## src/rtl/mem_access_unit.sv

```systemverilog
// Load/store front end for d_mem: byte-address to word-index translation, byte/half RMW stores,
// lane extraction with sign/zero extension. Define MAU_ALIGN_CHECK_EN to reject misaligned half/word.
module mem_access_unit #(
  parameter int MemSize = 10
) (
  input  logic        clock,
  input  logic        reset,
  input  logic        req_valid,
  output logic        req_ready,
  input  logic        req_write,
  input  logic [1:0]  req_size,
  input  logic        req_unsigned,
  input  logic [31:0] req_addr,
  input  logic [31:0] req_wdata,
  output logic        rsp_done,
  output logic [31:0] rsp_rdata,
  output logic        rsp_error,
  output logic [31:0] mem_address,
  output logic [31:0] mem_wdata,
  output logic        mem_read,
  output logic        mem_write,
  input  logic [31:0] mem_rdata
);

  typedef enum logic [1:0] {
    S_IDLE = 2'd0,
    S_RD   = 2'd1,
    S_WR   = 2'd2,
    S_DONE = 2'd3
  } state_t;

  state_t      r_state;
  state_t      w_next;
  logic        r_write;
  logic [1:0]  r_size;
  logic        r_unsigned;
  logic [1:0]  r_lane;
  logic [31:0] r_wdata;
  logic        r_rsp_done;
  logic        r_rsp_error;
  logic [31:0] r_rsp_rdata;
  logic [31:0] r_mem_address;
  logic [31:0] r_mem_wdata;
  logic        r_mem_read;
  logic        r_mem_write;
  logic        w_accept;
  logic        w_illegal;
  logic [1:0]  w_lane;

  // Replace only the addressed byte/half lane of a memory word
  function automatic logic [31:0] f_merge(input logic [31:0] word, input logic [31:0] data,
                                          input logic [1:0] size, input logic [1:0] lane);
    logic [31:0] res;
    res = word;
    case (size)
      2'b00:   res[{lane, 3'b000} +: 8] = data[7:0];
      2'b01:   res[{lane[1], 4'b0000} +: 16] = data[15:0];
      default: res = data;
    endcase
    return res;
  endfunction

  // Right-justify the addressed lane and extend it to 32 bits
  function automatic logic [31:0] f_extract(input logic [31:0] word, input logic [1:0] size,
                                            input logic [1:0] lane, input logic uns);
    logic [31:0] res;
    logic [7:0]  b;
    logic [15:0] h;
    b = word[{lane, 3'b000} +: 8];
    h = word[{lane[1], 4'b0000} +: 16];
    case (size)
      2'b00:   res = uns ? {24'h000000, b} : {{24{b[7]}}, b};
      2'b01:   res = uns ? {16'h0000, h} : {{16{h[15]}}, h};
      default: res = word;
    endcase
    return res;
  endfunction

  assign req_ready   = (r_state == S_IDLE);
  assign w_accept    = req_valid & (r_state == S_IDLE);
  assign rsp_done    = r_rsp_done;
  assign rsp_error   = r_rsp_error;
  assign rsp_rdata   = r_rsp_rdata;
  assign mem_address = r_mem_address;
  assign mem_wdata   = r_mem_wdata;
  assign mem_read    = r_mem_read;
  assign mem_write   = r_mem_write;

  // Classify the incoming request and pick its effective lane
  always_comb begin
    w_illegal = (req_size == 2'b11) || (|req_addr[31:MemSize+2]);
    w_lane    = req_addr[1:0];
`ifdef MAU_ALIGN_CHECK_EN
    if ((req_size == 2'b01 && req_addr[0]) || (req_size == 2'b10 && req_addr[1:0] != 2'b00)) begin
      w_illegal = 1'b1;
    end else begin
      w_illegal = w_illegal;
    end
`endif
    case (req_size)
      2'b01:   w_lane = {req_addr[1], 1'b0};
      2'b10:   w_lane = 2'b00;
      default: w_lane = req_addr[1:0];
    endcase
  end

  // Next-state logic
  always_comb begin
    w_next = r_state;
    case (r_state)
      S_IDLE: begin
        if (!w_accept) begin
          w_next = S_IDLE;
        end else if (w_illegal) begin
          w_next = S_DONE;
        end else if (req_write && req_size == 2'b10) begin
          w_next = S_WR;
        end else begin
          w_next = S_RD;
        end
      end
      S_RD: begin
        if (r_write) begin
          w_next = S_WR;
        end else begin
          w_next = S_DONE;
        end
      end
      S_WR:    w_next = S_DONE;
      S_DONE:  w_next = S_IDLE;
      default: w_next = S_IDLE;
    endcase
  end

  // State, request capture and registered outputs
  always_ff @(posedge clock) begin
    if (reset) begin
      r_state       <= S_IDLE;
      r_write       <= 1'b0;
      r_size        <= 2'b00;
      r_unsigned    <= 1'b0;
      r_lane        <= 2'b00;
      r_wdata       <= 32'h00000000;
      r_rsp_done    <= 1'b0;
      r_rsp_error   <= 1'b0;
      r_rsp_rdata   <= 32'h00000000;
      r_mem_address <= 32'h00000000;
      r_mem_wdata   <= 32'h00000000;
      r_mem_read    <= 1'b0;
      r_mem_write   <= 1'b0;
    end else begin
      r_state     <= w_next;
      r_mem_read  <= (w_next == S_RD);
      r_mem_write <= (w_next == S_WR);
      r_rsp_done  <= (w_next == S_DONE);
      r_rsp_error <= w_accept & w_illegal;
      if (w_accept && !w_illegal) begin
        r_write       <= req_write;
        r_size        <= req_size;
        r_unsigned    <= req_unsigned;
        r_lane        <= w_lane;
        r_wdata       <= req_wdata;
        r_mem_address <= {2'b00, req_addr[31:2]};
        if (req_write && req_size == 2'b10) begin
          r_mem_wdata <= req_wdata;
        end
      end
      // mem_rdata is valid for the whole RD cycle; sample it on the way out
      if (r_state == S_RD) begin
        if (r_write) begin
          r_mem_wdata <= f_merge(mem_rdata, r_wdata, r_size, r_lane);
        end else begin
          r_rsp_rdata <= f_extract(mem_rdata, r_size, r_lane, r_unsigned);
        end
      end
    end
  end

endmodule

```

## config.mk

```make
export PLATFORM = ihp-sg13g2
export DESIGN_NAME = mem_access_unit
export DESIGN_NICKNAME = d
export VERILOG_FILES = /design/src/rtl/mem_access_unit.sv
export SDC_FILE = /design/constraint.sdc
export NUM_CORES = 1
export LEC_CHECK = 0
export ABC_CLOCK_PERIOD_IN_PS = 1800
export BUFFER_PORTS_ARGS = -buffer_cell sg13g2_buf_4
export CAP_MARGIN = 20
export CORE_MARGIN = 20
export CORE_UTILIZATION = 32
export CTS_CLUSTER_DIAMETER = 80
export DETAILED_ROUTE_END_ITERATION = 10
export HOLD_SLACK_MARGIN = 0.12
export MAX_ROUTING_LAYER = Metal4
export SETUP_SLACK_MARGIN = 0.15
export SYNTH_ARGS = -nofsm -noshare
export SYNTH_HDL_FRONTEND = slang
export SYNTH_SLANG_ARGS = --single-unit
```

## constraint.sdc

```tcl
create_clock -name clock -period 1.8 [get_ports clock]
set_clock_uncertainty 0.15 [all_clocks]
set_input_delay 0.27 -clock clock [delete_from_list [all_inputs] [get_ports clock]]
set_output_delay 0.27 -clock clock [all_outputs]
set_load 0.05 [all_outputs]
```

## ihp-sg13g2_excerpts/config.mk

```make
# Excerpt of ihp-sg13g2/config.mk
# A value set with ?= is a default, which the design's own settings replace.
export DONT_USE_CELLS += \
sg13g2_lgcp_1 \
sg13g2_sighold \
sg13g2_slgcp_1 \
sg13g2_dfrbp_2
export IO_PLACER_V ?= Metal2
export IO_PLACER_H ?= Metal3
export CORE_MARGIN ?= 17.5
export PLACE_DENSITY ?= 0.65
export MIN_ROUTING_LAYER    ?= Metal2
export MAX_ROUTING_LAYER    ?= Metal5
```

## ihp-sg13g2_excerpts/tech.lef

```lef
# Excerpt of ihp-sg13g2/lef/sg13g2_tech.lef
LAYER Metal1
  TYPE ROUTING ;
  DIRECTION HORIZONTAL ;
  PITCH 0.42 ;
  WIDTH 0.16 ;
END Metal1
LAYER Metal2
  TYPE ROUTING ;
  DIRECTION VERTICAL ;
  PITCH 0.48 ;
  WIDTH 0.20 ;
END Metal2
LAYER Metal3
  TYPE ROUTING ;
  DIRECTION HORIZONTAL ;
  PITCH 0.42 ;
  WIDTH 0.20 ;
END Metal3
LAYER Metal4
  TYPE ROUTING ;
  DIRECTION VERTICAL ;
  PITCH 0.48 ;
  WIDTH 0.20 ;
END Metal4
LAYER Metal5
  TYPE ROUTING ;
  DIRECTION HORIZONTAL ;
  PITCH 0.42 ;
  WIDTH 0.20 ;
END Metal5
# Excerpt of ihp-sg13g2/lef/sg13g2_stdcell.lef
SITE CoreSite
  CLASS CORE ;
  SIZE 0.48 BY 3.78 ;
END CoreSite
```

## ihp-sg13g2_excerpts/setRC.tcl

```tcl
# Excerpt of ihp-sg13g2/setRC.tcl
# Resistance in kohm and capacitance in pF, per um of wire. Final timing uses extracted values instead.
set_layer_rc -layer Metal2 -resistance 2.53519E-03 -capacitance 1.69121E-04
set_layer_rc -layer Metal3 -resistance 1.54329E-03 -capacitance 1.82832E-04
set_layer_rc -layer Metal4 -resistance 6.31424E-04 -capacitance 1.66454E-04
set_layer_rc -layer Metal5 -resistance 6.84051E-04 -capacitance 8.57431E-05
set_wire_rc -signal -resistance 2.07259E-03 -capacitance 1.73072E-04
set_wire_rc -clock -resistance 2.48603E-03 -capacitance 1.44812E-04
```

## ihp-sg13g2_excerpts/cells.lib

```liberty
/* An excerpt, not the whole library; the values are those that the flow read. Cells: for some kinds
   of gate, the type with the most instances after synthesis of run 1. Some cells of the worst setup
   path after synthesis of run 1 are included. Delay tables are given for some arcs of that path,
   cut to the rows and columns near its slews and loads. The other tables are samples, cut to their
   first index points. Everything else is left out. */
/* ihp-sg13g2/lib/sg13g2_stdcell_typ_1p20V_25C.lib */
library (sg13g2_stdcell_typ_1p20V_25C) {
  delay_model : table_lookup;
  capacitive_load_unit (1,pf);
  leakage_power_unit : "1pW";
  time_unit : "1ns";
  voltage_unit : "1V";
  input_threshold_pct_fall : 50;
  input_threshold_pct_rise : 50;
  nom_temperature : 25;
  nom_voltage : 1.2;
  output_threshold_pct_fall : 50;
  output_threshold_pct_rise : 50;
  slew_lower_threshold_pct_fall : 20;
  slew_lower_threshold_pct_rise : 20;
  slew_upper_threshold_pct_fall : 80;
  slew_upper_threshold_pct_rise : 80;
  operating_conditions (sg13g2_stdcell_typ_1p20V_25C) {
    process : 1;
    temperature : 25;
    voltage : 1.2;
  }
  power_lut_template (POWER_7x7ds1) {
    variable_1 : input_transition_time;
    variable_2 : total_output_net_capacitance;
  }
  lu_table_template (TIMING_DELAY_7x7ds1) {
    variable_1 : input_net_transition;
    variable_2 : total_output_net_capacitance;
  }
  power_lut_template (passive_POWER_7x1ds1) {
    variable_1 : input_transition_time;
  }
  cell (sg13g2_a21oi_1) {
    area : 9.072;
    cell_leakage_power : 114.477;
    pin (Y) {
      direction : "output";
      function : "!((A1*A2)+B1)";
    }
    pin (A1) {
      direction : "input";
      capacitance : 0.00301392;
      rise_capacitance : 0.00298592;
      fall_capacitance : 0.00304192;
    }
    pin (A2) {
      direction : "input";
      capacitance : 0.00304949;
      rise_capacitance : 0.00309582;
      fall_capacitance : 0.00300316;
    }
    pin (B1) {
      direction : "input";
      capacitance : 0.00287829;
      rise_capacitance : 0.0029488;
      fall_capacitance : 0.00280779;
    }
  }
  cell (sg13g2_a21oi_2) {
    area : 14.5152;
    pin (Y) {
      direction : "output";
      function : "!((A1*A2)+B1)";
      timing () {
        related_pin : "A1";
        timing_sense : negative_unate;
        timing_type : combinational;
        cell_rise (TIMING_DELAY_7x7ds1) {
          index_1 ("0.0186, 0.0966, 0.174");
          index_2 ("0.001, 0.0468, 0.078");
          values ( \
            "0.0426892, 0.17852, 0.269002", \
            "0.0672979, 0.210893, 0.301835", \
            "0.0802396, 0.238021, 0.330107" \
          );
        }
      }
    }
    pin (A1) {
      direction : "input";
      capacitance : 0.00581304;
      rise_capacitance : 0.00575811;
      fall_capacitance : 0.00586796;
    }
    pin (A2) {
      direction : "input";
      capacitance : 0.00608028;
      rise_capacitance : 0.00617136;
      fall_capacitance : 0.0059892;
    }
    pin (B1) {
      direction : "input";
      capacitance : 0.00564011;
      rise_capacitance : 0.00578165;
      fall_capacitance : 0.00549856;
    }
  }
  cell (sg13g2_buf_1) {
    area : 7.2576;
    cell_leakage_power : 110.317;
    pin (X) {
      direction : "output";
      function : "A";
    }
    pin (A) {
      direction : "input";
      capacitance : 0.00226339;
      rise_capacitance : 0.00229273;
      fall_capacitance : 0.00223405;
    }
  }
  cell (sg13g2_buf_4) {
    area : 14.5152;
    pin (X) {
      direction : "output";
      function : "A";
      timing () {
        related_pin : "A";
        timing_sense : positive_unate;
        timing_type : combinational;
        cell_fall (TIMING_DELAY_7x7ds1) {
          index_1 ("0.0966, 0.174");
          index_2 ("0.001, 0.0936");
          values ( \
            "0.0998451, 0.165055", \
            "0.124525, 0.191821" \
          );
        }
      }
    }
    pin (A) {
      direction : "input";
      capacitance : 0.00370215;
      rise_capacitance : 0.0038592;
      fall_capacitance : 0.00354511;
    }
  }
  cell (sg13g2_dfrbpq_1) {
    area : 48.9888;
    cell_leakage_power : 510.516;
    pin (Q) {
      direction : "output";
      function : "IQ";
      timing () {
        related_pin : "CLK";
        timing_sense : non_unate;
        timing_type : rising_edge;
        cell_fall (TIMING_DELAY_7x7ds1) {
          index_1 ("0.0186, 0.0966, 0.174");
          index_2 ("0.001, 0.0234");
          values ( \
            "0.154285, 0.209118", \
            "0.191894, 0.246853", \
            "0.217177, 0.272107" \
          );
        }
      }
    }
    pin (CLK) {
      direction : "input";
      capacitance : 0.00276968;
      rise_capacitance : 0.00296935;
      fall_capacitance : 0.00253673;
      internal_power () {
        rise_power (passive_POWER_7x1ds1) {
          index_1 ("0.0186, 0.0966, 0.174");
          values ( \
            "0.0110468, 0.0106605, 0.0106869" \
          );
        }
      }
    }
    pin (D) {
      direction : "input";
      capacitance : 0.00141962;
      rise_capacitance : 0.00140953;
      fall_capacitance : 0.00142972;
    }
    pin (RESET_B) {
      direction : "input";
      capacitance : 0.00508666;
      rise_capacitance : 0.00509659;
      fall_capacitance : 0.00507838;
    }
    ff (IQ,IQN) {
      clear : "RESET_B'";
      clocked_on : "CLK";
      next_state : "D";
    }
  }
  cell (sg13g2_inv_1) {
    area : 5.4432;
    cell_leakage_power : 63.0032;
    pin (Y) {
      direction : "output";
      function : "!(A)";
    }
    pin (A) {
      direction : "input";
      capacitance : 0.00286745;
      rise_capacitance : 0.0029192;
      fall_capacitance : 0.00281571;
    }
  }
  cell (sg13g2_nand2_1) {
    area : 7.2576;
    cell_leakage_power : 81.2456;
    pin (Y) {
      direction : "output";
      function : "!(A*B)";
      internal_power () {
        related_pin : "B";
        rise_power (POWER_7x7ds1) {
          index_1 ("0.0186, 0.0966");
          index_2 ("0.001, 0.0234");
          values ( \
            "0.00191815, 0.00206323", \
            "0.00176814, 0.00192937" \
          );
        }
      }
    }
    pin (A) {
      direction : "input";
      capacitance : 0.00288593;
      rise_capacitance : 0.00292764;
      fall_capacitance : 0.00284422;
    }
    pin (B) {
      direction : "input";
      capacitance : 0.00297812;
      rise_capacitance : 0.00309603;
      fall_capacitance : 0.0028602;
    }
  }
  cell (sg13g2_nand4_1) {
    area : 10.8864;
    pin (Y) {
      direction : "output";
      function : "!(A*B*C*D)";
      timing () {
        related_pin : "C";
        timing_sense : negative_unate;
        timing_type : combinational;
        cell_fall (TIMING_DELAY_7x7ds1) {
          index_1 ("0.0966, 0.174, 0.3294");
          index_2 ("0.001, 0.0234");
          values ( \
            "0.10484, 0.287102", \
            "0.122763, 0.31317", \
            "0.149237, 0.359991" \
          );
        }
      }
    }
    pin (A) {
      direction : "input";
      capacitance : 0.00287103;
      rise_capacitance : 0.00290247;
      fall_capacitance : 0.00283958;
    }
    pin (B) {
      direction : "input";
      capacitance : 0.00301034;
      rise_capacitance : 0.00310698;
      fall_capacitance : 0.00291369;
    }
    pin (C) {
      direction : "input";
      capacitance : 0.00302907;
      rise_capacitance : 0.00313842;
      fall_capacitance : 0.00291972;
    }
    pin (D) {
      direction : "input";
      capacitance : 0.00299934;
      rise_capacitance : 0.00312127;
      fall_capacitance : 0.00287742;
    }
  }
  cell (sg13g2_nor3_2) {
    area : 16.3296;
    pin (Y) {
      direction : "output";
      function : "!(A+B+C)";
      timing () {
        related_pin : "B";
        timing_sense : negative_unate;
        timing_type : combinational;
        cell_rise (TIMING_DELAY_7x7ds1) {
          index_1 ("0.0186, 0.0966");
          index_2 ("0.001, 0.0468");
          values ( \
            "0.0646975, 0.269395", \
            "0.0892436, 0.298488" \
          );
        }
      }
    }
    pin (A) {
      direction : "input";
      capacitance : 0.00575969;
      rise_capacitance : 0.00569391;
      fall_capacitance : 0.00582547;
    }
    pin (B) {
      direction : "input";
      capacitance : 0.0057518;
      rise_capacitance : 0.00575015;
      fall_capacitance : 0.00575344;
    }
    pin (C) {
      direction : "input";
      capacitance : 0.00557185;
      rise_capacitance : 0.00574315;
      fall_capacitance : 0.00540054;
    }
  }
}
```

======== Word level (Yosys, flattened, before mapping) ========
Cells that the tools add are included.
word-level totals
  memory bits (writable) .................. 0
  bits of input ports ..................... 103
  latch bits .............................. 0
  output and inout port bits .............. 101
  memories ................................ 0
  register bits ........................... 138
  logic and storage cells ................. 58
  memory bits (read-only) ................. 0
operators by class
  reductions and logical operators ........ 8
  shift-type cells ........................ 6
  multiplexer cells ....................... 16
  equal/unequal tests ..................... 10
  $mul .................................... 0
  $lt $le $gt $ge ......................... 0
  add/subtract/negate cells ............... 2
  div/mod/pow operators ................... 0
  bitwise operators ....................... 3
operators with widths
  operator                 number
  $mux 32                  6
  $pmux 32 s2              2
  $bwmux 32                2
  $shift 16x7->32 const A  1
  $shift 8x7->32 const A   1
  $shiftx 16x7->32         1
  $shiftx 32x6->16         1
  $shiftx 32x6->8          1
  $shiftx 8x7->32          1
  $reduce_or 20->1         1
  $neg 5->7                2
  $eq 2x2->1 const B       6
  $eq 2x1->1 const B       4
  $pmux 2 s4               1
  $mux 2                   3
  $logic_not 2->1          2
  $pmux 2 s2               1
  $and 1x1->1              2
  $logic_and 1x1->1        2
  $reduce_and 2->1         1
  $logic_not 1->1          1
  $logic_or 1x1->1         1
  $mux 1                   1
  $not 1->1                1

======== Depth between registers and ports, before layout ========
Gate-level depths: netlist of run 1.
  depth after elaboration ................. 7
  gate-level depth with buffers ........... 9
  mapped depth without buffers ............ 5

======== Worst setup path before layout of run 1 ========
Ideal clock, no wire load.
  kind .................................... reg2reg
  from .................................... register r_state[0]
  to ...................................... register r_mem_wdata[18] (netlist: mem_wdata[18])
  stages on the path, launching flop included .. 9
  setup time .............................. 0.126 ns
  path slack .............................. 0.340 ns
  period minus slack after synthesis ...... 1.460 ns
  data arrival time ....................... 1.184 ns
  data required time ...................... 1.524 ns
  buffers on the path ..................... 3
  path through ............................ dfrbpq_1 -> buf_8 -> nor2_2 -> nand4_1 -> buf_4 -> nor3_2 -> buf_8 -> a22oi_1 -> a21oi_2
between the ends
  cells in the longest elaborated chain, start to end .. 6
  elaborated cells between the ends (all ways) .. 7
  those cells by class .................... eq/ne: 1; mux: 3; bitwise: 1; reduce/logical: 2
ends and longest elaborated chain
  what                      RTL line  source
  start: declaration        32        state_t r_state;
  start signal: assignment  152       r_state <= w_next;
  $logic_not 2->1 (*)       n/a
  net req_ready             9         output logic req_ready,
  $and 1x1->1 (*)           80        assign w_accept = req_valid & (r_state == S_IDLE);
  $logic_and 1x1->1 (*)     157       if (w_accept && !w_illegal) begin
  $mux 32 (*)               157
  $mux 32                   170       if (r_write) begin
  $mux 32 (*)               169       if (r_state == S_RD) begin
  end signal: assignment    165       r_mem_wdata <= req_wdata;
  end signal: assignment    171       r_mem_wdata <= f_merge(mem_rdata, r_wdata, r_size, r_lane);
  end: declaration          43        logic [31:0] r_mem_wdata;
The timed path passes the listed nets; every way through them passes the cells marked *.
A chain may end at the register's enable or synchronous reset.

======== Final worst setup path of run 1 ========
  from .................................... input req_size[0]
  to ...................................... register r_mem_wdata[23] (netlist: mem_wdata[23])
between the ends
  cells in the longest elaborated chain, start to end .. 7
  elaborated cells between the ends (all ways) .. 10
  those cells by class .................... eq/ne: 2; mux: 4; reduce/logical: 4
ends and longest elaborated chain
  what                RTL line  source
  start: declaration  11        input logic [1:0] req_size,
  $eq 2x2->1          91        w_illegal = (req_size == 2'b11) || (|req_addr[31:MemSize+2]);
  $logic_or 1x1->1    91
  $logic_not 1->1     157
  $logic_and 1x1->1   157
  $mux 32 (*)         157
  $mux 32             170
  $mux 32 (*)         169
Every way passes the cells marked *; elsewhere a longest branch is shown, timed or not.

======== Use of the excerpt's cells after synthesis of run 1 ========
instances and area
  library cell      number  area (µm²)
  dfrbpq_1          138     6760.5
  nand2_1           121     878.2
  a21oi_1           77      698.5
  inv_1             49      266.7
  buf_1             40      290.3
  buf_4             11      159.7
  nand4_1           11      119.8
  a21oi_2           7       101.6
  nor3_2            3       49.0
  other types (27)  365     4140.3
  total             822     13464.5

======== Worst setup path after synthesis of run 1, arc by arc ========
Ideal clock, no wire load.
launch
  kind .................................... reg2reg
  launch clock arrival .................... 0.0000 ns
arcs
  library cell  arc       edge in and out  input slew (ns)  load capacitance (pF)  cell delay (ns)  arrival at the output (ns)
  dfrbpq_1      CLK to Q  rise to fall     0.0000           0.0084                 0.1635           0.1635
  buf_8         A to X    fall to fall     0.0358           0.0229                 0.0790           0.2424
  nor2_2        A to Y    fall to rise     0.0248           0.0588                 0.2114           0.4539
  nand4_1       C to Y    rise to fall     0.2569           0.0036                 0.1598           0.6137
  buf_4         A to X    fall to fall     0.0986           0.0192                 0.1133           0.7270
  nor3_2        B to Y    fall to rise     0.0322           0.0269                 0.1850           0.9120
  buf_8         A to X    rise to rise     0.2034           0.0315                 0.1376           1.0495
  a22oi_1       A2 to Y   rise to fall     0.0374           0.0059                 0.0767           1.1262
  a21oi_2       A1 to Y   fall to rise     0.0637           0.0014                 0.0582           1.1844
at the end point
  data arrival time ....................... 1.1844 ns
  data required time ...................... 1.5239 ns
  path slack .............................. 0.3395 ns

==> results list, run 1 <==
* Total routed wirelength: 38.56 mm
* Most used flip-flop cell after synthesis: dfrbpq_1
- The critical path starts at req_size[0].
- The detailed router put a total of 19.75 mm of wire on Metal2.
* Power per unit of standard cell area: 463.7 nW/µm²
* Maximum number of pins on one net before global-route repair: 17
- Number of top-level pins: 204
- Measured along the x axis, the die boundary spans 245.1 µm.
- The H-tree was split into 5 levels.
- Pre-Repair DR Iteration Count: 4
- Share of the core filled with cells in the final layout: 49.94%
* RR Endpoint: rsp_rdata[5]
- Placer Congestion: 0.7424
* Area enclosed by the die boundary: 60090 µm²
- Data arrives at the worst endpoint at 1660 ps.
- Final critical-path share of the clock period: 86.72%
- Critical path's slowest cell: dlygate4sd3_1
- Layout Cell Area excl Fill: 20510 µm²
* Crit path capture type: flip-flop
- Clock-pin slew was measured on the worst setup and hold paths at 30 ps.
* Diode count: 0
* Post-synthesis to final-layout area growth: 52.28%
- First-pass GRT wire length: 57.17 mm
- Clock latency on the worst-skew pair: 380 ps
- Largest buffer count on any clock path: 3
* HPWL after DPL: 30.91 mm
- By startpoint and endpoint, the worst setup path is classified as in -> reg.
* Die outline height: 245.1 µm
- By count the netlist is led by dfrbpq_1 (138), nand2_1 (121), a21oi_1 (77).
- In this design, the stage delay of the slowest critical-path cell is 430 ps.
* Required @ worst endpoint: 1900 ps
* Syn. warnings: 1
- Clock tree synthesis selected as its root buffer the cell buf_8.
* Worst-path fanout max: 8
- Via Count: 7402
* Max Fclk: 640.7 MHz
- After the flow finishes, the layout carries non-filler instances totaling 1339.
- In the routed design, unresolved DRC markers number 0.
- Across all hold checks on the routed design, the worst slack comes to 120.9 ps.
* Final Critical Period: 1561 ps
- In this run, synthesis produced a sequential element count of 138.
- Grouping stages by cell kind, the critical path spends the most delay in buffers and inverters.
- Setup violators final: 0
- Aggregate negative setup slack: 0 ps
- Cell accounting for the most synthesized area: dfrbpq_1
- Max-slew violation count: 0
* Vias per inst: 5.528
- Sequential element share of the synthesized area: 50.21%
* Most used standard cell by instance count after synthesis: dfrbpq_1
* Critical path launch point type: primary input
- Counting the fill cells in the layout gives 2373.
- Fraction of synthesized cell area taken by the top area cell type: 50.21%
* Depth of the most critical reg-to-reg path: 7
- The checks that failed: fanout limit.
* TritonCTS Sinks: 138
* Iteration-0 DRC Markers: 428
- Synthesis instantiated 36 different standard cells from the library.
- The number of global-route vias before repair came to 7838.
- Peak VDD IR: 0.01158 V
- Once placement completed, the tool counted placed cells totaling 1192.
- CTS Buf Count: 49
- Core area: 41060 µm²
- Dividing the detail-routed wire length by the instance count gives 28.80 µm.
* Mean instance size in the synthesized netlist: 16.38 µm²
- In this run the static leakage power is 1.443 µW.
- The floorplan has 53 rows.
- At the end of the flow, the number of nets in the layout was 1434.
* Maximum capacitance violations: 0
- Traced cell by cell, the critical path runs through buf_4 > dlygate4sd3_1 > nor2b_2 > nand4_1 > nor3_2 > buf_8 > buf_2 > a22oi_1 > a21oi_2.
* Detailed-routed wire length on Metal3: 17.88 mm
- Global-route congestion overflow total: 0
- Overall global routing resource usage: 11.61%
- Dominant cells by area after synthesis: dfrbpq_1 (50%), nand2_1 (6.5%), a21oi_1 (5.2%), nand3_1 (4.5%), a221oi_1 (4.3%)
* Headroom to the max-slew limit: 85.51%
- The cell area that synthesis handed to floorplanning was 13470 µm².
* Clock tree from TritonCTS: done
- Fraction of final layout cells sized beyond drive strength 1: 22.03%
- Outcome: finished with violations
- Buffers & Inverters on Critical Path: 4
- The placed instances occupy a cell area of 17510 µm².
* Initial antenna violation count: 0
- Max-fanout violation count: 1
* Class of the tightest hold or removal check: reg -> reg
- After detailed routing, the Metal4 layer carries 931 µm of wire.
- Stages on worst setup path: 9
- Counting every instance in the synthesized netlist gives 822.
- # Taps: 0
- The final hold violation count is 0.
- The startpoint identified for the worst register-to-register timing path is r_size[0].
- Starting density of the core: 32.80%
- Count of input and output buffers: 201
- The setup check on the worst reg-to-reg path leaves a slack of 250 ps.
- Actual transition at the worst max-transition pin: 363.3 ps
- Worst setup endpoint: mem_wdata[23]
* Number of nets with antenna violations after detailed routing: 0
* RSZ-0062 raised after global routing: false
-- stage by stage --
| stage | setup slack, ps | power (µW) |
|---|---|---|
| finish | 239.1 | 9509 |
| global route | 150.7 | 9799 |
| CTS | 163.6 | 9545 |
| detailed placement | 6.172 | 5595 |
| global placement | 71.70 | 5579 |
| floorplan | 339.5 | 5091 |
-- cells in the final DEF (no fill, tap or decap), drive strengths merged --
cell type / n
or3: 3
inv: 59
tiehi: 138
nand2: 122
mux2: 30
buf: 363
a221oi: 40
nand2b: 20
o21ai: 25
dfrbpq: 138
a22oi: 53
dlygate4sd3: 86
and4: 1
a21oi: 84
a21o: 9
tielo: 2
nand3: 67
nand4: 11
nand3b: 4
nor2b: 20
nor3: 5
mux4: 1
xnor2: 2
nor2: 8
or2: 11
and2: 30
and3: 2
nor4: 5
-- registers in the layout, indices dropped and copies added, names as in the netlist --
signal       flops
r_size           2
r_wdata         32
mem_address     30
mem_wdata       32
r_lane           2
rsp_done         1
r_state          2
r_write          1
r_unsigned       1
rsp_rdata       32
mem_write        1
rsp_error        1
mem_read         1
-- worst reg2reg max path, delay by kind of cell (launching register included) --
kind	cells	stage delay (ps)
flops	1	270
simple gates	1	150
compound gates	3	360
buf+inv	3	470
-- power breakdown --
group	internal, µW	switching [µW]
Sequential	4400	75.3
Clock	2650	1170
Combinational	525	684
-- area by class of cell --
| cell class | count | area, µm² | share of cell area, % |
|---|---|---|---|
| tie cells | 140 | 1016 | 4.955 |
| inverters | 49 | 266.7 | 1.301 |
| flip-flops and latches | 138 | 6760 | 32.97 |
| clock inverters | 10 | 54.43 | 0.2654 |
| clock buffers | 49 | 1504 | 7.335 |
| repair buffers | 400 | 5284 | 25.77 |
| multi-input cells | 553 | 5621 | 27.41 |
-- worst min-delay path by stage --
| stage | from | end | cells after the start |
|---|---|---|---|
| 6_report | mem_address[20] | mem_address[20] | 1 |
| 5_1_grt | mem_address[20] | mem_address[20] | 1 |
| 4_1_cts | mem_address[29] | mem_address[29] | 1 |
| 3_5_place_dp | mem_address[29] | mem_address[29] | 1 |
| 3_3_place_gp | mem_address[19] | mem_address[19] | 1 |
| 2_1_floorplan | r_wdata[17] | r_wdata[17] | 2 |
-- cell families after synthesis --
| family | after synthesis | share of synthesized area, % |
|---|---|---|
| flip-flops | 138 | 50.21 |
| AO/OA/AOI/OAI | 211 | 17.06 |
| multiplexers | 31 | 4.326 |
| AND/OR/NAND/NOR | 309 | 20.05 |
| other | 2 | 0.1078 |
| buffers and inverters | 129 | 8.031 |
| XOR/XNOR | 2 | 0.2156 |
-- repair_timing --
action                                  CTS  global route
setup buffers                             0             2
hold buffers                             85             1
hold endpoints to repair                116             1
resized for setup                         0             5
endpoints found under the setup margin    0            37
-- metal layers --
metal / GRT usage (%) / share of wire [%] / vias to the layer above
Metal5: - / 0 / -
Metal4: 0 / 2.4 / 0
Metal3: 14.02 / 46 / 168
Metal2: 20.11 / 51 / 3354
Metal1: - / - / 3880
(Power assumes the default switching activity.)
==> run 2: changes to the inputs <==
Settings changed: ABC_CLOCK_PERIOD_IN_PS 1800 to 1830.
Clock period 1.8 ns to 1.83 ns, I/O delays scaled along.
==> run 2 against run 1 <==
  * The run still ends with fanout limit unresolved
  * Sequential share of layout area barely moved
  * Critical path depth did not move
  * Clock power fell by 3%
  * Die area did not move
  * Total power fell by 2.0%
  * Combinational power barely moved
  * Sequential power fell by 2%
  * Design area barely moved
  * First-iteration DRC count fell by 4.0%
==> results list, run 2 (same netlist as run 1, synthesis figures left out) <==
- Class of the tightest hold or removal check: reg -> reg (unchanged)
- Commonest cells after routing, fill and taps aside: buf_4 (208), tiehi (138), dfrbpq_1 (136) (was buf_4 (205), dfrbpq_1 (138), tiehi (138)).
- TritonCTS Sinks: 138 (unchanged)
* Area enclosed by the die boundary: 60090 µm² (unchanged)
- The dominant delay contributor by cell family on the critical path is buffers and inverters (unchanged).
- Share of the core filled with cells in the final layout: 49.93% (was 49.94%)
* Clock latency on the worst-skew pair: 370 ps (was 380 ps)
* Maximum single-stage delay on the critical path: 390 ps (was 430 ps)
- Root Buffer Master: buf_8 (unchanged)
* Post-synthesis to final-layout area growth: 52.24% (was 52.28%)
- Fraction of final layout cells sized beyond drive strength 1: 21.58% (was 22.03%)
- Global-route congestion overflow total: 0 (unchanged)
* Critical path launch point type: primary input (unchanged)
- Final critical-path share of the clock period: 89.22%
- Count of H-tree levels built during CTS: 5 (unchanged)
- The total wire length is 38.31 mm (was 38.56 mm).
- The arrival time reported for the critical path endpoint came to 1740 ps (was 1660 ps).
- The number of well-tap cells placed is 0 (unchanged).
* Number of top-level pins: 204 (unchanged)
* CTS Buf Count: 49 (unchanged)
- Maximum number of pins on one net before global-route repair: 17 (unchanged)
- Via Count: 7362 (was 7402)
* Routed wire length per instance: 28.61 µm (was 28.80 µm)
* Vias per inst: 5.498 (was 5.528)
- Remaining routing DRC violations: 0 (unchanged)
- Number of nets with antenna violations after detailed routing: 0 (unchanged)
- HPWL after DPL: 30.85 mm (was 30.91 mm)
* Overall global routing resource usage: 11.60% (was 11.61%)
- Actual transition at the worst max-transition pin: 453.0 ps (was 363.3 ps)
- The power per cell area was 454.5 nW/µm² (was 463.7 nW/µm²).
- Placer Congestion: 0.7440 (was 0.7424)
* Most frequent standard cell in the layout excluding fill and tap cells: buf_4 (unchanged)
- Ordered cell list for the critical path: dlygate4sd3_1 > buf_4 > nand2_1 > or3_1 > buf_4 > buf_2 > nand2_1 > a21oi_1 > dlygate4sd3_1 (was buf_4 > dlygate4sd3_1 > nor2b_2 > nand4_1 > nor3_2 > buf_8 > buf_2 > a22oi_1 > a21oi_2).
* Leakage power: 1.441 µW (was 1.443 µW)
- Crit path capture type: flip-flop (unchanged)
- Setup violators final: 0 (unchanged)
* Count of standard-cell rows: 53 (unchanged)
- Buffers & Inverters on Critical Path: 5 (was 4)
- Final Critical Period: 1633 ps
- The horizontal die dimension is 245.1 µm (unchanged).
- Max Fclk: 612.5 MHz
* Number of global-route vias before repair: 7888 (was 7838)
* Crit Path Category: in -> reg (unchanged)
- The number of max-capacitance violations reported was 0 (unchanged).
- The clock-pin transition on the worst setup and hold timing paths was 30 ps (about the same).
- Die outline height: 245.1 µm (unchanged)
- Max-fanout violation count: 1 (unchanged)
* Diode count: 0 (unchanged)
- Nets: 1434 (unchanged)
* Critical path's slowest cell: dlygate4sd3_1 (unchanged)
- The starting density of the core came to 32.80% (unchanged).
* Final number of hold-violating endpoints: 0 (unchanged)
- The setup TNS is 0 ps (unchanged).
* Required @ worst endpoint: 1930 ps (was 1900 ps)
- Count of input and output buffers: 201 (unchanged)
- Core area: 41060 µm² (unchanged)
* Iteration-0 DRC Markers: 411 (was 428)
- The number of max-slew violations in the final report is 0 (unchanged).
- RSZ-0062 raised after global routing: false (unchanged).
* Violations in the final reports: fanout limit (unchanged)
- The first-pass GRT wire length is 57.27 mm (was 57.17 mm).
- Outcome: finished with violations (unchanged).
- The detailed-routing iteration count for the pre-antenna-repair pass was 5 (was 4).
- The clock tree from TritonCTS is done (unchanged).
* Headroom to the max-slew limit: 81.93% (was 85.51%)
- The peak fanout along the critical path is 8 (unchanged).
- The number of fill cells came to 2374 (was 2373).
* Initial antenna violation count: 0 (unchanged)
- The worst IR drop on VDD was 0.009259 V (was 0.01158 V).
- The maximum count of clock buffers along a single path was 3 (unchanged).
-- run 2: what timing repair did --
item | in CTS | in global routing
hold buffers | 87 | 0
hold endpoints to repair | 121 | 0
resized for setup | 0 | 7
setup endpoints to repair | 0 | 5
setup buffers | 0 | 4
-- run 2: worst paths after layout --
check / startpoint / end / slack, ps / cells past startpoint
max: req_valid / r_wdata[14] / 200 / 9
min: mem_address[21] / mem_address[21] / 120 / 1
min reg2reg: mem_address[21] / mem_address[21] / 120 / 1
max reg2reg: r_state[1] / r_wdata[14] / 230 / 8
-- run 2: per-layer routing --
layer   wire [µm]  part of all wire [%]  up-vias  global-route usage [%]
Metal5          0                     0        -                       -
Metal4       1250                   3.3        0                  0.3965
Metal3      17830                    47      130                   14.06
Metal2      19230                    50     3349                   19.64
Metal1          -                     -     3883                       -
-- run 2: layout make-up --
cell class                 count  area [µm²]  share of cell area, %
sequential                   138        6764                  32.99
timing repair buffer         400        5285                  25.78
multi-input combinational    553        5610                  27.37
inverter                      49       266.7                  1.301
clock buffer                  49        1504                  7.337
tie                          140        1016                  4.956
clock inverter                10       54.43                 0.2655
-- run 2: report_power, final --
part / total [µW] / internal, µW / switching, µW
Sequential: 4410 / 4340 / 73.5
Clock: 3720 / 2600 / 1110
Combinational: 1190 / 518 / 672
-- run 2: worst register-to-register path, stage by stage (launching register included) --
cell and delay [ps]:
dfrbpq_2 210, nor2_2 100, nand2_1 90, or3_1 180
buf_4 110, buf_2 130, nand2_1 60, a21oi_1 70
dlygate4sd3_1 390
-- run 2: through the flow --
stage / cells / total power [µW] / instance area [µm²] / setup WS (ps) / hold WS (ps)
after floorplan: 960 / 5007 / 14470 / 369.5 / 128.4
after global placement: 1188 / 5494 / 17460 / 121.7 / 116.7
after detailed placement: 1189 / 5503 / 17470 / 71.97 / 120.4
after CTS: 1335 / 9353 / 20450 / 157.4 / 126.8
after global routing: 1339 / 9602 / 20500 / 156.1 / 134.1
final: 1339 / 9318 / 20500 / 197.3 / 122.7
==> run 3: changes to the inputs <==
Settings changed: ABC_AREA set to 1, SETUP_SLACK_MARGIN 0.15 to unset.
==> run 3 against run 2 <==
  * The flow still finishes with violations (fanout limit)
  * Wire length rose by 7.0%
  * Via count rose by 7.9%
  * Combinational power about the same
  * Count of clock-buffer cells in the layout did not move
  * Global-route usage up 0.45 points
  * Design area rose by 3.3%
  * Largest cell class unchanged
  * Largest power group unchanged
  * Highest routed layer unchanged
==> results list, run 3 <==
- Commonest cells after routing, fill and taps aside: buf_4 (205), tiehi (138), dfrbpq_1 (137) (was buf_4 (208), tiehi (138), dfrbpq_1 (136)).
- Critical path's slowest cell: dlygate4sd3_1 (unchanged)
* Worst-path fanout max: 8 (unchanged)
- The antenna diode count is 0 (unchanged).
- Global-route track usage on Metal4: 0.1908% (was 0.3965%)
- The dominant delay contributor by cell family on the critical path was buffers and inverters (unchanged).
* Maximum single-stage delay on the critical path: 380 ps (was 390 ps)
- Dominant cells by area after synthesis: dfrbpq_1 (48%), a21oi_1 (7.1%), o21ai_1 (6.1%), nand2_1 (6.1%), nor2_1 (4.9%) (was dfrbpq_1 (50%), nand2_1 (6.5%), a21oi_1 (5.2%), nand3_1 (4.5%), a221oi_1 (4.3%)).
- The post-synthesis sequential element count came to 138 (unchanged).
- Compound-Gate Fraction of Synth Area: 15.41% (was 17.06%)
- The overall die area was 62090 µm² (was 60090 µm²).
- Crit path capture type: flip-flop (unchanged)
- The critical path startpoint category is a flip-flop (was primary input).
- Count of cells along the worst hold path: 2 (was 1)
* Core area: 42620 µm² (was 41060 µm²)
- Number of global-route vias before repair: 8458 (was 7888)
- Total routed wirelength: 40.98 mm (was 38.31 mm)
- Clock-pin slew on the worst setup and hold paths: 20 ps (was 30 ps)
- The worst reg2reg path depth was 8 (unchanged).
* Syn. warnings: 1 (unchanged)
- Clock tree from TritonCTS: done (unchanged)
* Vias per inst: 5.304 (was 5.498)
- Largest buffer count on any clock path: 3 (unchanged)
- Clock latency on the worst-skew pair: 370 ps (about the same)
- Count of H-tree levels built during CTS: 5 (unchanged)
* Launch instance of the worst min-delay path: r_wdata[18] (was mem_address[21])
* Post-synthesis to final-layout area growth: 51.30% (was 52.24%)
- First-pass GRT wire length: 60.70 mm (was 57.27 mm)
- Leakage power: 1.494 µW (was 1.441 µW)
- Aggregate negative setup slack: 0 ps (unchanged)
- The remaining antenna violation count after routing is 0 (unchanged).
- GR Util Metal2: 19.75% (was 19.64%)
- The final clock period utilization by the worst path was 92.31% (was 89.22%).
- The die height is 249.2 µm (was 245.1 µm).
- The worst slew margin relative to its limit came to 89.88% (was 81.93%).
- The top-level I/O count is 204 (unchanged).
- The most numerous cell in the Yosys netlist is dfrbpq_1 (unchanged).
* Overall global routing resource usage: 12.05% (was 11.60%)
- Cell accounting for the most synthesized area: dfrbpq_1 (unchanged)
- Count of standard-cell rows: 54 (was 53)
- The reg-to-reg endpoint is rsp_rdata[5] (was r_wdata[14]).
* Fraction of synthesized cell area taken by the top area cell type: 48.28% (was 50.21%)
* Routed wire length per instance: 27.36 µm (was 28.61 µm)
- The clock period minus worst slack is 1689 ps (was 1633 ps).
- Cell Area, Synth: 14000 µm² (was 13470 µm²)
- Peak VDD IR: 0.004506 V (was 0.009259 V)
* Ordered cell list for the critical path: buf_2 > a21oi_1 > buf_2 > nand2_1 > o21ai_1 > a22oi_1 > a21oi_1 > dlygate4sd3_1 (was dlygate4sd3_1 > buf_4 > nand2_1 > or3_1 > buf_4 > buf_2 > nand2_1 > a21oi_1 > dlygate4sd3_1)
* # Taps: 0 (unchanged)
- Sequential element share of the synthesized area: 48.28% (was 50.21%)
- The number of cells produced by synthesis was 964 (was 822).
- Global-route congestion overflow total: 0 (unchanged)
* Data arrival, critical path: 1780 ps (was 1740 ps)
- Initial antenna violation count: 0 (unchanged)
- Via Count: 7946 (was 7362)
* Violations in the final reports: fanout limit (unchanged)
* CTS Buf Count: 49 (unchanged)
- Reg2reg start: r_lane[0] (was r_state[1])
- Nets: 1593 (was 1434)
* Buffers & Inverters on Critical Path: 3 (was 5)
* Actual transition at the worst max-transition pin: 253.6 ps (was 453.0 ps)
* GRT busiest layer: Metal2 (unchanged)
* Synthesized-area fraction occupied by xor and xnor cells: 0% (was 0.2156%)
* Maximum number of pins on one net before global-route repair: 17 (unchanged)
* Remaining routing DRC violations: 0 (unchanged)
- Most used flip-flop cell after synthesis: dfrbpq_1 (unchanged)
- Most frequent standard cell in the layout excluding fill and tap cells: buf_4 (unchanged)
* Iteration-0 DRC Markers: 292 (was 411)
- Class of the tightest hold or removal check: reg -> reg (unchanged)
- Most instantiated cells after synthesis: dfrbpq_1 (138), nand2_1 (117), a21oi_1 (110) (was dfrbpq_1 (138), nand2_1 (121), a21oi_1 (77))
- Pre-Repair DR Iteration Count: 4 (was 5)
* Mean instance size in the synthesized netlist: 14.52 µm² (was 16.38 µm²)
- Setup violators final: 0 (unchanged)
* Required @ worst endpoint: 1920 ps (was 1930 ps)
- Worst hold endpoint: r_wdata[18] (was mem_address[21])
- The classification of the worst setup path is reg -> reg (was in -> reg).
- Fraction of Metal3 tracks used by global routing: 15.30% (was 14.06%)
* Fraction of final layout cells sized beyond drive strength 1: 21.76% (was 21.58%)
- The maximum clock rate is 592.0 MHz (was 612.5 MHz).
- The number of distinct library cell variants in the gate-level netlist after synthesis is 30 (was 36).
* Count of input and output buffers: 201 (unchanged)
* Width of the die: 249.2 µm (was 245.1 µm)
- Final Non-Filler Cells: 1498 (was 1339)
- Placer Congestion: 0.7441 (was 0.7440)
- Dominant combinational cell family by area after synthesis: simple AND/OR/NAND/NOR gates (unchanged)
* Outcome: finished with violations (unchanged)
- The count of clock tree sinks came to 138 (unchanged).
- The power per cell area came to 438.2 nW/µm² (was 454.5 nW/µm²).
- RSZ-0062 raised after global routing: false (unchanged).
* Final number of hold-violating endpoints: 0 (unchanged)
- HPWL after DPL: 32.54 mm (was 30.85 mm)
- The number of fill cells is 2513 (was 2374).
- The number of max-capacitance violations reported was 0 (unchanged).
- Starting density of the core: 32.85% (was 32.80%)
- The fraction of synthesized area in multiplexers came to 0% (was 4.326%).
* Basic-gate share of the synthesized area counting and, or, nand and nor cells: 27.63% (was 20.05%)
- The root buffer cell is buf_8 (unchanged).
* Total instance count after detailed placement: 1346 (was 1189)
- The number of max-slew violations in the final report is 0 (unchanged).
- Max-fanout violation count: 1 (unchanged)
- Setup slack, reg-to-reg: 140 ps (was 230 ps)
run 3: final cells by class:
type	count	area (µm²)	area share, %
sequential	138	6762	31.92
multi-input combinational	669	6029	28.46
timing repair buffer	404	5285	24.95
clock buffer	49	1504	7.100
tie	140	1016	4.796
inverter	88	533.4	2.518
clock inverter	10	54.43	0.2569
run 3: worst min-delay path: stages (launching register included):
cell,delay (ps)
dfrbpq_1,170
inv_1,30
a21oi_1,50
run 3: worst max-delay path by stage:
stage / start / to / slack [ps] / cells after the start
2_1_floorplan: r_state[1] / mem_wdata[22] / 470 / 9
3_3_place_gp: req_addr[12] / mem_address[18] / 200 / 9
3_5_place_dp: req_addr[12] / mem_address[17] / 180 / 9
4_1_cts: r_state[0] / rsp_rdata[9] / 40 / 10
5_1_grt: r_lane[0] / rsp_rdata[5] / 9 / 8
6_report: r_lane[0] / rsp_rdata[5] / 140 / 8
run 3: layer usage:
metal / vias up / wire (µm)
Metal5: - / 0
Metal4: 0 / 1071
Metal3: 156 / 20400
Metal2: 3569 / 19510
Metal1: 4221 / -
run 3: cell families (layout without fill, tap and decap cells):
logic type      after synthesis  after routing
flops                       138            138
simple gates                441            441
other cells                   2            140
compound gates              228            228
buf+inv                     155            551
run 3: repair_timing:
| item | CTS | global route |
|---|---|---|
| endpoints found under the setup margin | 0 | 9 |
| hold buffers | 90 | 0 |
| resized for setup | 0 | 8 |
| setup buffers | 0 | 3 |
| hold endpoints to repair | 110 | 0 |
run 3: power by group:
group	switching (µW)	internal, µW
sequential	54.4	4270
combinational	652	529
clock	1160	2610
run 3: metrics by stage:
step / setup slack, ps / power (µW) / area, µm² / hold WS (ps) / util (%)
floorplan: 474.6 / 4902 / 15000 / 115.7 / -
global placement: 203.7 / 5355 / 18120 / 124.7 / 42.50
detailed placement: 180.8 / 5361 / 18120 / 127.8 / 42.50
CTS: 40.81 / 9310 / 21140 / 132.0 / 49.61
global route: 8.711 / 9576 / 21180 / 130.7 / 49.71
finish: 140.8 / 9283 / 21180 / 132.5 / 49.71
